## src/rtl/kbd_display_sequencer_pkg.sv

```systemverilog
// Shared constants, FSM/op encodings and the scancode-to-segment lookup
// for the keyboard-to-7-segment sequencer.
package kbd_display_pkg;

  localparam logic [7:0] SC_BREAK  = 8'hF0;
  localparam logic [7:0] SC_EXT    = 8'hE0;
  localparam logic [7:0] SC_BKSP   = 8'h66;
  localparam logic [7:0] SEG_BLANK = 8'hFF;

  typedef enum logic [2:0] {
    ST_IDLE,
    ST_BREAK,
    ST_EXT,
    ST_EXT_BREAK,
    ST_UPDATE
  } kbd_state_e;

  typedef enum logic {
    OP_PUSH,
    OP_POP
  } kbd_op_e;

  // Returns {hit, seg}; segments are active-low, bit7 = dp, bit0 = a.
  function automatic logic [8:0] scancode_to_seg(input logic [7:0] code);
    logic [8:0] r;
    r = {1'b0, SEG_BLANK};
    case (code)
      8'h45: r = {1'b1, 8'hC0};
      8'h16: r = {1'b1, 8'hF9};
      8'h1E: r = {1'b1, 8'hA4};
      8'h26: r = {1'b1, 8'hB0};
      8'h25: r = {1'b1, 8'h99};
      8'h2E: r = {1'b1, 8'h92};
      8'h36: r = {1'b1, 8'h82};
      8'h3D: r = {1'b1, 8'hF8};
      8'h3E: r = {1'b1, 8'h80};
      8'h46: r = {1'b1, 8'h90};
      8'h1C: r = {1'b1, 8'h88}; // A
      8'h32: r = {1'b1, 8'h83}; // b
      8'h21: r = {1'b1, 8'hC6}; // C
      8'h23: r = {1'b1, 8'hA1}; // d
      8'h24: r = {1'b1, 8'h86}; // E
      8'h2B: r = {1'b1, 8'h8E}; // F
      8'h33: r = {1'b1, 8'h89}; // H
      8'h43: r = {1'b1, 8'hF9}; // I
      8'h4B: r = {1'b1, 8'hC7}; // L
      8'h31: r = {1'b1, 8'hAB}; // n
      8'h44: r = {1'b1, 8'hC0}; // O
      8'h4D: r = {1'b1, 8'h8C}; // P
      8'h15: r = {1'b1, 8'h98}; // q
      8'h2D: r = {1'b1, 8'hAF}; // r
      8'h1B: r = {1'b1, 8'h92}; // S
      8'h2C: r = {1'b1, 8'h87}; // t
      8'h3C: r = {1'b1, 8'hC1}; // U
      8'h29: r = {1'b1, 8'hFF}; // space
      8'h4E: r = {1'b1, 8'hBF}; // -
      8'h49: r = {1'b1, 8'h7F}; // .
      default: r = {1'b0, SEG_BLANK};
    endcase
    return r;
  endfunction

endpackage

```

## src/rtl/kbd_display_sequencer_if.sv

```systemverilog
// Scancode byte handshake between the PS/2 receiver (master) and the sequencer (slave).
interface kbd_display_sequencer_if;
  logic [7:0] i_code;
  logic       i_code_valid;
  logic       o_code_ready;

  modport master (output i_code, output i_code_valid, input  o_code_ready);
  modport slave  (input  i_code, input  i_code_valid, output o_code_ready);
endinterface

```

## src/rtl/kbd_display_sequencer_seg_scan_mux.sv

```systemverilog
// Time-multiplexes a 4-digit segment buffer onto shared anode/segment pins.
module seg_scan_mux #(
  parameter int SCAN_DIV = 16
) (
  input  logic            i_clk,
  input  logic            i_rst_n,
  input  logic [3:0][7:0] i_buf,
  output logic [3:0]      o_digit_sel,
  output logic [7:0]      o_seg
);

  logic [SCAN_DIV-1:0] pre_q;
  logic [1:0]          idx_q;

  // sel and seg are both registered from idx_q, so they always move together.
  always_ff @(posedge i_clk or negedge i_rst_n) begin
    if (!i_rst_n) begin
      pre_q       <= '0;
      idx_q       <= 2'd0;
      o_digit_sel <= 4'b1110;
      o_seg       <= 8'hFF;
    end else begin
      pre_q       <= pre_q + SCAN_DIV'(1);
      if (&pre_q) idx_q <= idx_q + 2'd1;
      o_digit_sel <= ~(4'b0001 << idx_q);
      o_seg       <= i_buf[idx_q];
    end
  end

endmodule

```

## src/rtl/kbd_display_sequencer.sv

```systemverilog
// PS/2 scancode parser feeding a 4-character display buffer with a
// backspace history stack; the scan mux drives the shared display pins.
module kbd_display_sequencer
  import kbd_display_pkg::*;
#(
  parameter int SCAN_DIV   = 16,
  parameter int HIST_DEPTH = 4
) (
  input  logic                   i_clk,
  input  logic                   i_rst_n,
  kbd_display_sequencer_if.slave code_if,
  output logic [3:0]             o_digit_sel,
  output logic [7:0]             o_seg
);

  localparam int PW = $clog2(HIST_DEPTH + 1);

  kbd_state_e                  state_q, state_d;
  kbd_op_e                     op_q, op_d;
  logic [7:0]                  held_q, held_d;
  logic                        held_vld_q, held_vld_d;
  logic [7:0]                  pseg_q, pseg_d;
  logic [3:0][7:0]             buf_q, buf_d;
  logic [HIST_DEPTH-1:0][7:0]  hist_q, hist_d;
  logic [PW-1:0]               hcnt_q, hcnt_d;
  logic                        acc;
  logic [8:0]                  map;

  assign code_if.o_code_ready = (state_q != ST_UPDATE);
  assign acc = code_if.i_code_valid & code_if.o_code_ready;
  assign map = scancode_to_seg(code_if.i_code);

  always_ff @(posedge i_clk or negedge i_rst_n) begin
    if (!i_rst_n) begin
      state_q    <= ST_IDLE;
      op_q       <= OP_PUSH;
      held_q     <= 8'h00;
      held_vld_q <= 1'b0;
      pseg_q     <= SEG_BLANK;
      buf_q      <= {4{SEG_BLANK}};
      hist_q     <= {HIST_DEPTH{SEG_BLANK}};
      hcnt_q     <= '0;
    end else begin
      state_q    <= state_d;
      op_q       <= op_d;
      held_q     <= held_d;
      held_vld_q <= held_vld_d;
      pseg_q     <= pseg_d;
      buf_q      <= buf_d;
      hist_q     <= hist_d;
      hcnt_q     <= hcnt_d;
    end
  end

  always_comb begin
    state_d    = state_q;
    op_d       = op_q;
    held_d     = held_q;
    held_vld_d = held_vld_q;
    pseg_d     = pseg_q;
    buf_d      = buf_q;
    hist_d     = hist_q;
    hcnt_d     = hcnt_q;
    case (state_q)
      ST_IDLE: if (acc) begin
        if (code_if.i_code == SC_BREAK)      state_d = ST_BREAK;
        else if (code_if.i_code == SC_EXT)   state_d = ST_EXT;
        else if (held_vld_q && code_if.i_code == held_q) state_d = ST_IDLE;
        else begin
          held_d     = code_if.i_code;
          held_vld_d = 1'b1;
          if (code_if.i_code == SC_BKSP) begin
            op_d    = OP_POP;
            state_d = ST_UPDATE;
          end else if (map[8]) begin
            op_d    = OP_PUSH;
            pseg_d  = map[7:0];
            state_d = ST_UPDATE;
          end
        end
      end
      ST_BREAK: if (acc) begin
        state_d = ST_IDLE;
        if (held_vld_q && code_if.i_code == held_q) held_vld_d = 1'b0;
      end
      ST_EXT: if (acc) begin
        state_d = (code_if.i_code == SC_BREAK) ? ST_EXT_BREAK : ST_IDLE;
      end
      ST_EXT_BREAK: if (acc) state_d = ST_IDLE;
      ST_UPDATE: begin
        state_d = ST_IDLE;
        if (op_q == OP_PUSH) begin
          // Stack top lives at index 0; shifting down drops the oldest when full.
          hist_d[0] = buf_q[3];
          for (int i = 1; i < HIST_DEPTH; i++) hist_d[i] = hist_q[i-1];
          if (hcnt_q != PW'(HIST_DEPTH)) hcnt_d = hcnt_q + PW'(1);
          buf_d = {buf_q[2:0], pseg_q};
        end else begin
          buf_d[0] = buf_q[1];
          buf_d[1] = buf_q[2];
          buf_d[2] = buf_q[3];
          buf_d[3] = (hcnt_q != '0) ? hist_q[0] : SEG_BLANK;
          for (int i = 0; i < HIST_DEPTH - 1; i++) hist_d[i] = hist_q[i+1];
          hist_d[HIST_DEPTH-1] = SEG_BLANK;
          if (hcnt_q != '0) hcnt_d = hcnt_q - PW'(1);
        end
      end
      default: state_d = ST_IDLE;
    endcase
  end

  seg_scan_mux #(.SCAN_DIV(SCAN_DIV)) u_scan (
    .i_clk       (i_clk),
    .i_rst_n     (i_rst_n),
    .i_buf       (buf_q),
    .o_digit_sel (o_digit_sel),
    .o_seg       (o_seg)
  );

endmodule
```

## src/flat_wrapper.sv

```systemverilog
// flat-port wrapper written by rule: the top's interface ports become plain ports
module kbd_display_sequencer_flat import kbd_display_pkg::*;
#(
  parameter int SCAN_DIV   = 16,
  parameter int HIST_DEPTH = 4
)
  (i_clk, i_rst_n, o_digit_sel, o_seg, code_if_i_code, code_if_i_code_valid, code_if_o_code_ready);
  kbd_display_sequencer_if code_if_i ();
  input  logic i_clk;
  input  logic i_rst_n;
  output logic [3:0] o_digit_sel;
  output logic [7:0] o_seg;
  input wire logic [$bits(code_if_i.i_code)-1:0] code_if_i_code;
  input wire logic [$bits(code_if_i.i_code_valid)-1:0] code_if_i_code_valid;
  output wire logic [$bits(code_if_i.o_code_ready)-1:0] code_if_o_code_ready;
  assign code_if_i.i_code = code_if_i_code;
  assign code_if_i.i_code_valid = code_if_i_code_valid;
  assign code_if_o_code_ready = code_if_i.o_code_ready;
  kbd_display_sequencer #(.SCAN_DIV(SCAN_DIV), .HIST_DEPTH(HIST_DEPTH)) u_core (.i_clk(i_clk), .i_rst_n(i_rst_n), .code_if(code_if_i), .o_digit_sel(o_digit_sel), .o_seg(o_seg));
endmodule
```

## config.mk

```make
export PLATFORM = ihp-sg13g2
export DESIGN_NAME = kbd_display_sequencer_flat
export DESIGN_NICKNAME = d
export VERILOG_FILES = /design/src/rtl/kbd_display_sequencer_pkg.sv /design/src/rtl/kbd_display_sequencer_if.sv /design/src/rtl/kbd_display_sequencer_seg_scan_mux.sv /design/src/rtl/kbd_display_sequencer.sv /design/src/flat_wrapper.sv
export SDC_FILE = /design/constraint.sdc
export NUM_CORES = 1
export LEC_CHECK = 0
export ABC_AREA = 1
export BUFFER_PORTS_ARGS = -buffer_cell sg13g2_buf_2
export CELL_PAD_IN_SITES_DETAIL_PLACEMENT = 0
export CELL_PAD_IN_SITES_GLOBAL_PLACEMENT = 1
export CORE_ASPECT_RATIO = 1.4
export CORE_MARGIN = 20
export CORE_UTILIZATION = 40
export DETAILED_ROUTE_END_ITERATION = 8
export PLACE_DENSITY_LB_ADDON = 0.25
export SYNTH_ARGS = -nofsm -noshare
export SYNTH_HDL_FRONTEND = slang
export SYNTH_SLANG_ARGS = --single-unit
```

## constraint.sdc

```tcl
create_clock -name i_clk -period 2.4 [get_ports i_clk]
set_clock_uncertainty 0.05 [all_clocks]
set_input_delay 0.6 -clock i_clk [delete_from_list [all_inputs] [get_ports i_clk]]
set_output_delay 0.6 -clock i_clk [all_outputs]
set_load 0.1 [all_outputs]
```

==> out/metrics.cfg, run 1 <==
[yosys]
synth-main-ff-cell = dfrbpq_1
syn_avg_cell_area_um2 = 14.37
synthCells = 765
ys_seq_elements = 118
yosys.cell_types.count = 22
syn_nets = 776
yosys_warnings = 1
netlist_area_um2 = 10990
synth-seq-area-share_pct = 52.60

[setup_path]
endpoint_kind = flop
cp.arrival_ns = 2.09
path_class = input port to flop
crit_fanout = 7
reg2reg_depth = 9
start_kind = input port
worst_ep_required_time_ns = 2.58

[global_route]
first_global_vias = 5217
grtUsagemetal3_pct = 9.165
grt_pass1_wl_um = 31640
gr-usage-metal2_pct = 16.96
grt_start_max_net_pins = 17
grtUsagemetal4_pct = 0.1188
antenna_found_initial = 0
overflow = 0
grt_usage_pct = 6.299
grt_busiest_layer = Metal2

[clock_tree]
hold_buffers = 0
cts.reportedPaths.clkPinSlew_ns = 0.02
cts_resized = 0
cts_setup_buffers = 0
root_buffer = buf_8
cts_made_buffers = 49
cts_tree = built
cts_sinks = 118
clk_latency_ns = 0.36
cts_buffer_depth = 3
cts_max_level = 5

[routing]
drt_wl_total_um = 19000
first_pass_iters = 4
viasPerCell = 5.961
detail-route-antenna-nets = 0
wire_per_inst_um = 21.51
drc_errors = 0
vias = 5264
drtIter0Drc = 261

[floorplanning]
die_h_um = 236.1
rows = 51
die_area_um2 = 42520
n_tap_cell = 0
core_um2 = 26930
start_util_pct = 40.81
io-pin-count = 24
die_x_um = 180.1

[power]
ir_drop_v = 0.009629
total_power_uw = 7859
p_leak_uw = 0.9422
power_frac_clock_pct = 35.0
power.switching_uw = 1888
pwr_density_cell_nw_per_um2 = 603.7
seq_power_share_pct = 47.4
swShare_pct = 24.02
intPower_uw = 5970
combPwrFrac_pct = 17.7

[sta]
rsz0062_at_grt = no
period_share_pct = 79.78
post-route-min-period_ns = 1.915
worst_pin_slew_ns = 0.3784
clock.fmax_mhz = 522.3
setup_viol = 0
setup_tns_ns = 0
drv_fanout = 1
drv_slew = 0
slew_headroom_pct = 84.91
hold_violations = 0

[layout]
nFillCells = 1597
nets = 886
syn_to_final_growth_pct = 18.46
final_cell_mix = nand2_1 (125), inv_1 (118), dfrbpq_1 (118), o21ai_1 (114), nor2_1 (88)
antenna-diode-count = 0
layout-drive-gt1-share_pct = 9.173
multi_input_area_um2 = 4316
ff_latch_area_um2 = 5781
final_common_cell = nand2_1

[flow_run]
drv_cap = 0

[placement]
hpwl_um = 14130
numPortBuffers = 23
gp_congestion = 0.5038

[outcome]
outcome = complete, but fails checks
violations = fanout limit

[min_path]
hp-class = flop to flop
min_delay_path_depth = 1

-- cells by family after synthesis --
family	share of synthesized area [%]
AOI/OAI and AO/OA	17.02
xor gates and xnor gates	2.113
buffers and inverters	8.123
DFF	52.60
and+or+nand+nor	20.14
-- layout make-up --
| type | instances | area share [%] |
|---|---|---|
| Clock buffer | 49 | 11.55 |
| Inverter | 108 | 4.516 |
| Clock inverter | 10 | 0.4181 |
| Multi-Input combinational cell | 499 | 33.16 |
| Timing Repair Buffer | 99 | 5.951 |
| Sequential cell | 118 | 44.40 |
-- metal layers --
metal / vias to the layer above / routed length, um
Metal1: 2791 / -
Metal2: 2357 / 10370
Metal3: 114 / 7849
Metal4: 2 / 776
Metal5: - / 3
-- synthesized netlist by cell type, drive strengths merged, types with 2 or more instances --
cell      n  area [um^2]
nor3      8        94.35
inv     108        587.9
a21oi    69        626.0
nand2   126        918.1
xnor2    12        174.2
o21ai   114         1034
and2      7        63.50
a21o      6        76.20
xor2      4        58.06
buf      40        304.8
nand4     8        87.09
nand3    30        272.2
nor4      2        21.77
nor2b    12        108.9
dfrbpq  118         5781
nor2     88        638.7
a22oi    11        119.3
-- stage by stage --
step / hold WS (ns) / worst slack, ns / instances / utilization [%] / area (um^2)
floorplan: 0.2080 / 0.4488 / 765 / - / 10990
global placement: 0.2184 / 0.1985 / 824 / 42.56 / 11460
detailed placement: 0.2255 / 0.1605 / 824 / 42.56 / 11460
CTS: 0.2348 / 0.4686 / 883 / 48.35 / 13020
global route: 0.2460 / 0.3130 / 883 / 48.35 / 13020
finish: 0.2291 / 0.4853 / 883 / 48.35 / 13020
-- critical path, stage by stage --
cell,delay [ns]
buf_2,0.10
inv_1,0.12
nor2_1,0.18
nand2_1,0.14
a21oi_1,0.13
nand2_1,0.07
a21oi_1,0.10
o21ai_1,0.08
nand2_1,0.06
nor2b_1,0.23
buf_1,0.18
nand2_1,0.07
o21ai_1,0.04
-- flip-flops by register name, summed over array words and instances (netlist names) --
signal / cells
u_core.buf_q: 32
u_core.hcnt_q: 3
u_core.held_q: 8
u_core.held_vld_q: 1
u_core.hist_q: 32
u_core.op_q: 1
u_core.pseg_q: 8
u_core.state_q: 3
u_core.u_scan.idx_q: 2
u_core.u_scan.o_digit_sel: 4
u_core.u_scan.o_seg: 8
u_core.u_scan.pre_q: 16
-- path summary, 6_finish.rpt --
path | start | to | slack, ns
max in group asynchronous | i_rst_n | u_core.u_scan.o_seg[6] | 1.27
worst max register to register | u_core.u_scan.pre_q[0] | u_core.u_scan.idx_q[1] | 0.56
worst min register to register | u_core.u_scan.pre_q[12] | u_core.u_scan.pre_q[12] | 0.23
worst max-delay path | code_if_i_code[0] | u_core.pseg_q[5] | 0.49
worst min-delay path | u_core.u_scan.pre_q[12] | u_core.u_scan.pre_q[12] | 0.23
min in group asynchronous | i_rst_n | u_core.buf_q[10] | 0.56
-- power by group through the flow --
stage / Combinational [uW] / Clock [uW] / Sequential [uW]
final: 1390 / 2750 / 3720
after global routing: 1570 / 2890 / 3770
after CTS: 1400 / 2780 / 3730
after detailed placement: 1380 / 0 / 3750
after global placement: 1350 / 0 / 3730
after floorplan: 1090 / 0 / 3680
Power figures use the tool's default switching activity.
==> run 2, diff against run 1 <==
==> constraint.sdc (replaced) <==
create_clock -name i_clk -period 1.7 [get_ports i_clk]
set_clock_uncertainty 0.05 [all_clocks]
set_input_delay 0.425 -clock i_clk [delete_from_list [all_inputs] [get_ports i_clk]]
set_output_delay 0.425 -clock i_clk [all_outputs]
set_load 0.1 [all_outputs]
==> run 2 against run 1 <==
Net effect:
- the run still ends with fanout limit unresolved
- via count up 6.5%
- critical path depth fell by 4
- combinational power increased by 47%
- critical endpoint is now u_core.u_scan.idx_q[1]
- largest cell class unchanged
==> out/metrics.cfg, run 2 (synthesis results as in run 1) <==
[outcome]
outcome = complete, but fails checks
violations = fanout limit

[global_route]
overflow = 0
antenna_found_initial = 0
grt_usage_pct = 6.653
grt_start_max_net_pins = 17
grt_pass1_wl_um = 33620
first_global_vias = 5613

[sta]
hold_violations = 0
drv_fanout = 1
rsz0062_at_grt = no
period_share_pct = 90.78
drv_slew = 0
setup_viol = 0
slew_headroom_pct = 82.45
worst_pin_slew_ns = 0.4400
post-route-min-period_ns = 1.543
clock.fmax_mhz = 648.0

[clock_tree]
cts.reportedPaths.clkPinSlew_ns = 0.02
cts_max_level = 5
root_buffer = buf_8
cts_sinks = 118
hold_buffers = 0
cts_buffer_depth = 3
clk_latency_ns = 0.36
cts_tree = built
cts_made_buffers = 49

[routing]
drt_wl_total_um = 20340
vias = 5604
wire_per_inst_um = 21.23
drtIter0Drc = 340
drc_errors = 0
detail-route-antenna-nets = 0
viasPerCell = 5.850
first_pass_iters = 4

[layout]
largestRegisters = u_core.buf_q x32, u_core.hist_q x32, u_core.u_scan.pre_q x16
final_cells = 958
final_area_um2 = 13620
nets = 961
final_cell_mix = buf_1 (134), nand2_1 (125), dfrbpq_1 (118), inv_1 (116), o21ai_1 (114)
syn_to_final_growth_pct = 23.97
antenna-diode-count = 0
layout-drive-gt1-share_pct = 10.23
final_common_cell = buf_1

[floorplanning]
die_h_um = 236.1
rows = 51
die_x_um = 180.1
start_util_pct = 40.81
n_tap_cell = 0
core_um2 = 26930
io-pin-count = 24
die_area_um2 = 42520

[power]
pwr_density_cell_nw_per_um2 = 821.6
ir_drop_v = 0.01426
p_leak_uw = 0.9095

[setup_path]
crit_fanout = 5
worst_ep_required_time_ns = 1.89
start_kind = flop
cp.arrival_ns = 1.73
r2r_start = u_core.u_scan.pre_q[0]
path_class = flop to flop
path_buf_inv = 1
crit_chain = nand2_2 > nor3_2 > nand4_1 > nor3_2 > nand4_1 > nor3_2 > buf_1 > nand4_1 > nand2_1
endpoint_kind = flop
slowest_delay_ns = 0.24
critPathSlowestCell = nand4_1
cp_top_family = simple AND/OR/NAND/NOR gates
worstSetupStartpoint = u_core.u_scan.pre_q[0]

[placement]
numPortBuffers = 23
dpl-instance-area_um2 = 12040
dp_cells = 896
gp_congestion = 0.4887
hpwl_um = 15390

[min_path]
hp-class = flop to flop
hold_start = u_core.u_scan.pre_q[2]

[flow_run]
drv_cap = 0

[run 2: report_power, final]
part / switching [uW] / total [uW] / internal (uW)
clock: 1090 / 3890 / 2800
sequential: 279 / 5250 / 4970
combinational: 1360 / 2050 / 693
[run 2: final timing paths]
path,to,slack (ns),cells past startpoint
setup / recovery,u_core.u_scan.idx_q[1],0.16,9
hold / removal,u_core.u_scan.pre_q[2],0.22,1
setup reg to reg,u_core.u_scan.idx_q[1],0.16,9
hold reg to reg,u_core.u_scan.pre_q[2],0.22,1
max in group asynchronous,u_core.u_scan.pre_q[1],0.88,3
min in group asynchronous,u_core.pseg_q[2],0.27,1
[run 2: timing repair]
item,in CTS,in global routing
setup buffers,0,3
endpoints found under the setup margin,0,4
gates resized for setup,0,2
[run 2: stage by stage]
stage          TNS [ns]  hold slack [ns]  worst slack, ns  power [uW]  utilization, %
3_5_place_dp     -1.371           0.2226          -0.1605        7331           44.70
5_1_grt               0           0.2380          0.02139       11720           50.60
6_report              0           0.2250           0.1568       11190           50.60
4_1_cts               0           0.2292          0.02713       11260           50.49
2_1_floorplan         0           0.2080        0.0008203        6731               -
3_3_place_gp    -0.6053           0.2187         -0.08685        7252           44.70
[run 2: metal layers]
layer   up-vias  global-route usage, %  wire (um)
Metal5        -                      0          0
Metal4        0                 0.1188        837
Metal3      134                  9.037       7797
Metal2     2508                  18.78      11700
Metal1     2962                      -          -
[run 2: layout make-up]
class / instances / area, um^2
Inverter: 108 / 591.5
Clock inverter: 10 / 54.43
Timing Repair Buffer: 174 / 1366
Multi-Input combinational cell: 499 / 4327
Clock buffer: 49 / 1504
Fill cell: 1593 / 13300
Sequential cell: 118 / 5781
==> run 3, diff against run 2 <==
--- a/config.mk
+++ b/config.mk
@@ -16,4 +16,5 @@
 export PLACE_DENSITY_LB_ADDON = 0.25
 export SYNTH_ARGS = -nofsm -noshare
 export SYNTH_HDL_FRONTEND = slang
+export SYNTH_HIERARCHICAL = 1
 export SYNTH_SLANG_ARGS = --single-unit
==> run 3 against run 2 <==
Net effect:
- the flow still finishes with violations (fanout limit)
- via count is 2.5% lower
- synthesized cell count is 2.0% higher
- first-iteration DRC count is 20% lower
- setup slack worse by 0.065 ns
- utilization is 2.2 points lower
- clock power hardly changed
- die area is 3.0% higher
- area after synthesis is 3.7% higher
- total power is 10% lower
- clock-buffer cell count stayed put
- highest routed layer unchanged
==> out/metrics.cfg, run 3 <==
[placement]
numPortBuffers = 23
gp_congestion = 0.4946
hpwl_um = 15050

[layout]
layout-drive-gt1-share_pct = 13.11
fin_util_pct = 48.40
nFillCells = 1675
final_cell_mix = inv_1 (120), dfrbpq_1 (118), nand2_1 (117), o21ai_1 (100), buf_1 (88)
nets = 926
antenna-diode-count = 0
syn_to_final_growth_pct = 18.61
final_common_cell = inv_1
largestRegisters = u_core/buf_q x32, u_core/hist_q x32, u_core/u_scan/pre_q x16

[sta]
worst_pin_slew_ns = 0.2426
setup_viol = 0
slew_headroom_pct = 90.33
period_share_pct = 94.61
hold_violations = 0
drv_fanout = 1
clock.fmax_mhz = 621.7
drv_slew = 0
hold_ws_ns = 0.2264
post-route-min-period_ns = 1.608

[yosys]
synth-main-ff-cell = dfrbpq_1
syn_avg_cell_area_um2 = 14.61
synth.cells.most_frequent = dfrbpq_1 (118), nand2_1 (117), inv_1 (110)
synthMostInstantiatedCell = dfrbpq_1
synth_top_area_share_pct = 50.73
synth_top_area_cell = dfrbpq_1
ys_seq_elements = 118
syn_nets = 791
yosys.cell_types.count = 30
synth-seq-area-share_pct = 50.73
synthCells = 780
yosys-top-cells-area = dfrbpq_1 (51%), o21ai_1 (8.0%), nand2_1 (7.5%)
yosys_warnings = 5
netlist_area_um2 = 11400

[clock_tree]
hold_buffers = 0
cts_buffer_depth = 3
cts_sinks = 118
root_buffer = buf_8
clk_latency_ns = 0.37
cts_setup_buffers = 0
cts_tree = built
cts_resized = 0
cts.reportedPaths.clkPinSlew_ns = 0.02
cts_max_level = 5
cts_made_buffers = 49

[flow_run]
drv_cap = 0

[routing]
viasPerCell = 5.918
drt_wl_total_um = 19820
drc_errors = 0
detail-route-antenna-nets = 0
drtIter0Drc = 273
first_pass_iters = 5
vias = 5462
wire_per_inst_um = 21.48

[floorplanning]
rows = 52
io-pin-count = 24
start_util_pct = 40.81
die_x_um = 182.7
n_tap_cell = 0
core_um2 = 27930
die_h_um = 239.7
die_area_um2 = 43790

[min_path]
min_delay_path_depth = 3
hp-class = input port to flop

[power]
p_leak_uw = 0.9736
ir_drop_v = 0.006324
pwr_density_cell_nw_per_um2 = 744.8

[setup_path]
start_kind = flop
cp.arrival_ns = 1.13
reg2reg_depth = 9
worst_ep_required_time_ns = 1.22
endpoint_kind = output port
path_class = flop to output port
crit_fanout = 7

[global_route]
overflow = 0
antenna_found_initial = 0
first_global_vias = 5490
grt_start_max_net_pins = 17
grt_usage_pct = 6.362
grt_pass1_wl_um = 33290

[outcome]
violations = fanout limit
outcome = complete, but fails checks

## run 3: worst max-delay path, cell delays in order, from the launching register on
cell and delay (ns):
dfrbpq_1 0.21, inv_1 0.05, nor3_1 0.08, buf_2 0.16
inv_1 0.07, buf_2 0.20
## run 3: power by group
group | switching [uW] | internal, uW
Clock | 1080 | 2800
Sequential | 202 | 4690
Combinational | 826 | 468
Total | 2110 | 7960
## run 3: stage by stage
| step | area (um^2) | power (uW) | TNS (ns) | worst slack, ns | instances |
|---|---|---|---|---|---|
| finish | 13520 | 10070 | 0 | 0.09158 | 923 |
| detailed placement | 11920 | 6214 | 0 | 0.01622 | 859 |
| CTS | 13480 | 10130 | 0 | 0.004016 | 918 |
| global placement | 11920 | 6174 | 0 | 0.01548 | 859 |
| global route | 13520 | 10520 | -0.02271 | -0.01039 | 923 |
| floorplan | 11400 | 5871 | 0 | 0.1361 | 780 |
## run 3: final timing paths
kind	slack, ns	from	to
worst min-delay path	0.23	code_if_i_code[7]	u_core/held_q[7]
min in group asynchronous	0.40	i_rst_n	u_core/u_scan/o_seg[6]
worst max-delay path	0.09	u_core/state_q[2]	code_if_o_code_ready
worst max register to register	0.11	u_core/u_scan/pre_q[0]	u_core/u_scan/pre_q[15]
max in group asynchronous	0.86	i_rst_n	u_core/hist_q[19]
worst min register to register	0.23	u_core/u_scan/pre_q[7]	u_core/u_scan/pre_q[7]
## run 3: cell type report
type	instances	area, um^2	area share [%]
flip-flops and latches	118	5781	42.77
multi-input cells	504	4480	33.14
clock buffers	49	1504	11.13
repair buffers	124	1009	7.463
inverters	118	689.5	5.101
clock inverters	10	54.43	0.4027
## run 3: cells by family (layout without fill, tap and decap cells)
| logic type | count (synthesis) | after routing | synth area share, % |
|---|---|---|---|
| AOI/OAI and AO/OA | 192 | 192 | 15.74 |
| xor gates and xnor gates | 16 | 16 | 2.038 |
| DFF | 118 | 118 | 50.73 |
| and+or+nand+nor | 295 | 295 | 21.37 |
| muxes | 1 | 1 | 0.1592 |
| buffers and inverters | 158 | 301 | 9.967 |
## run 3: metal layers
metal   wire length (um)  global-route usage [%]
Metal2             11430                   17.59
Metal3              7676                   8.837
Metal5                 0                       0
Metal4               715                 0.03056
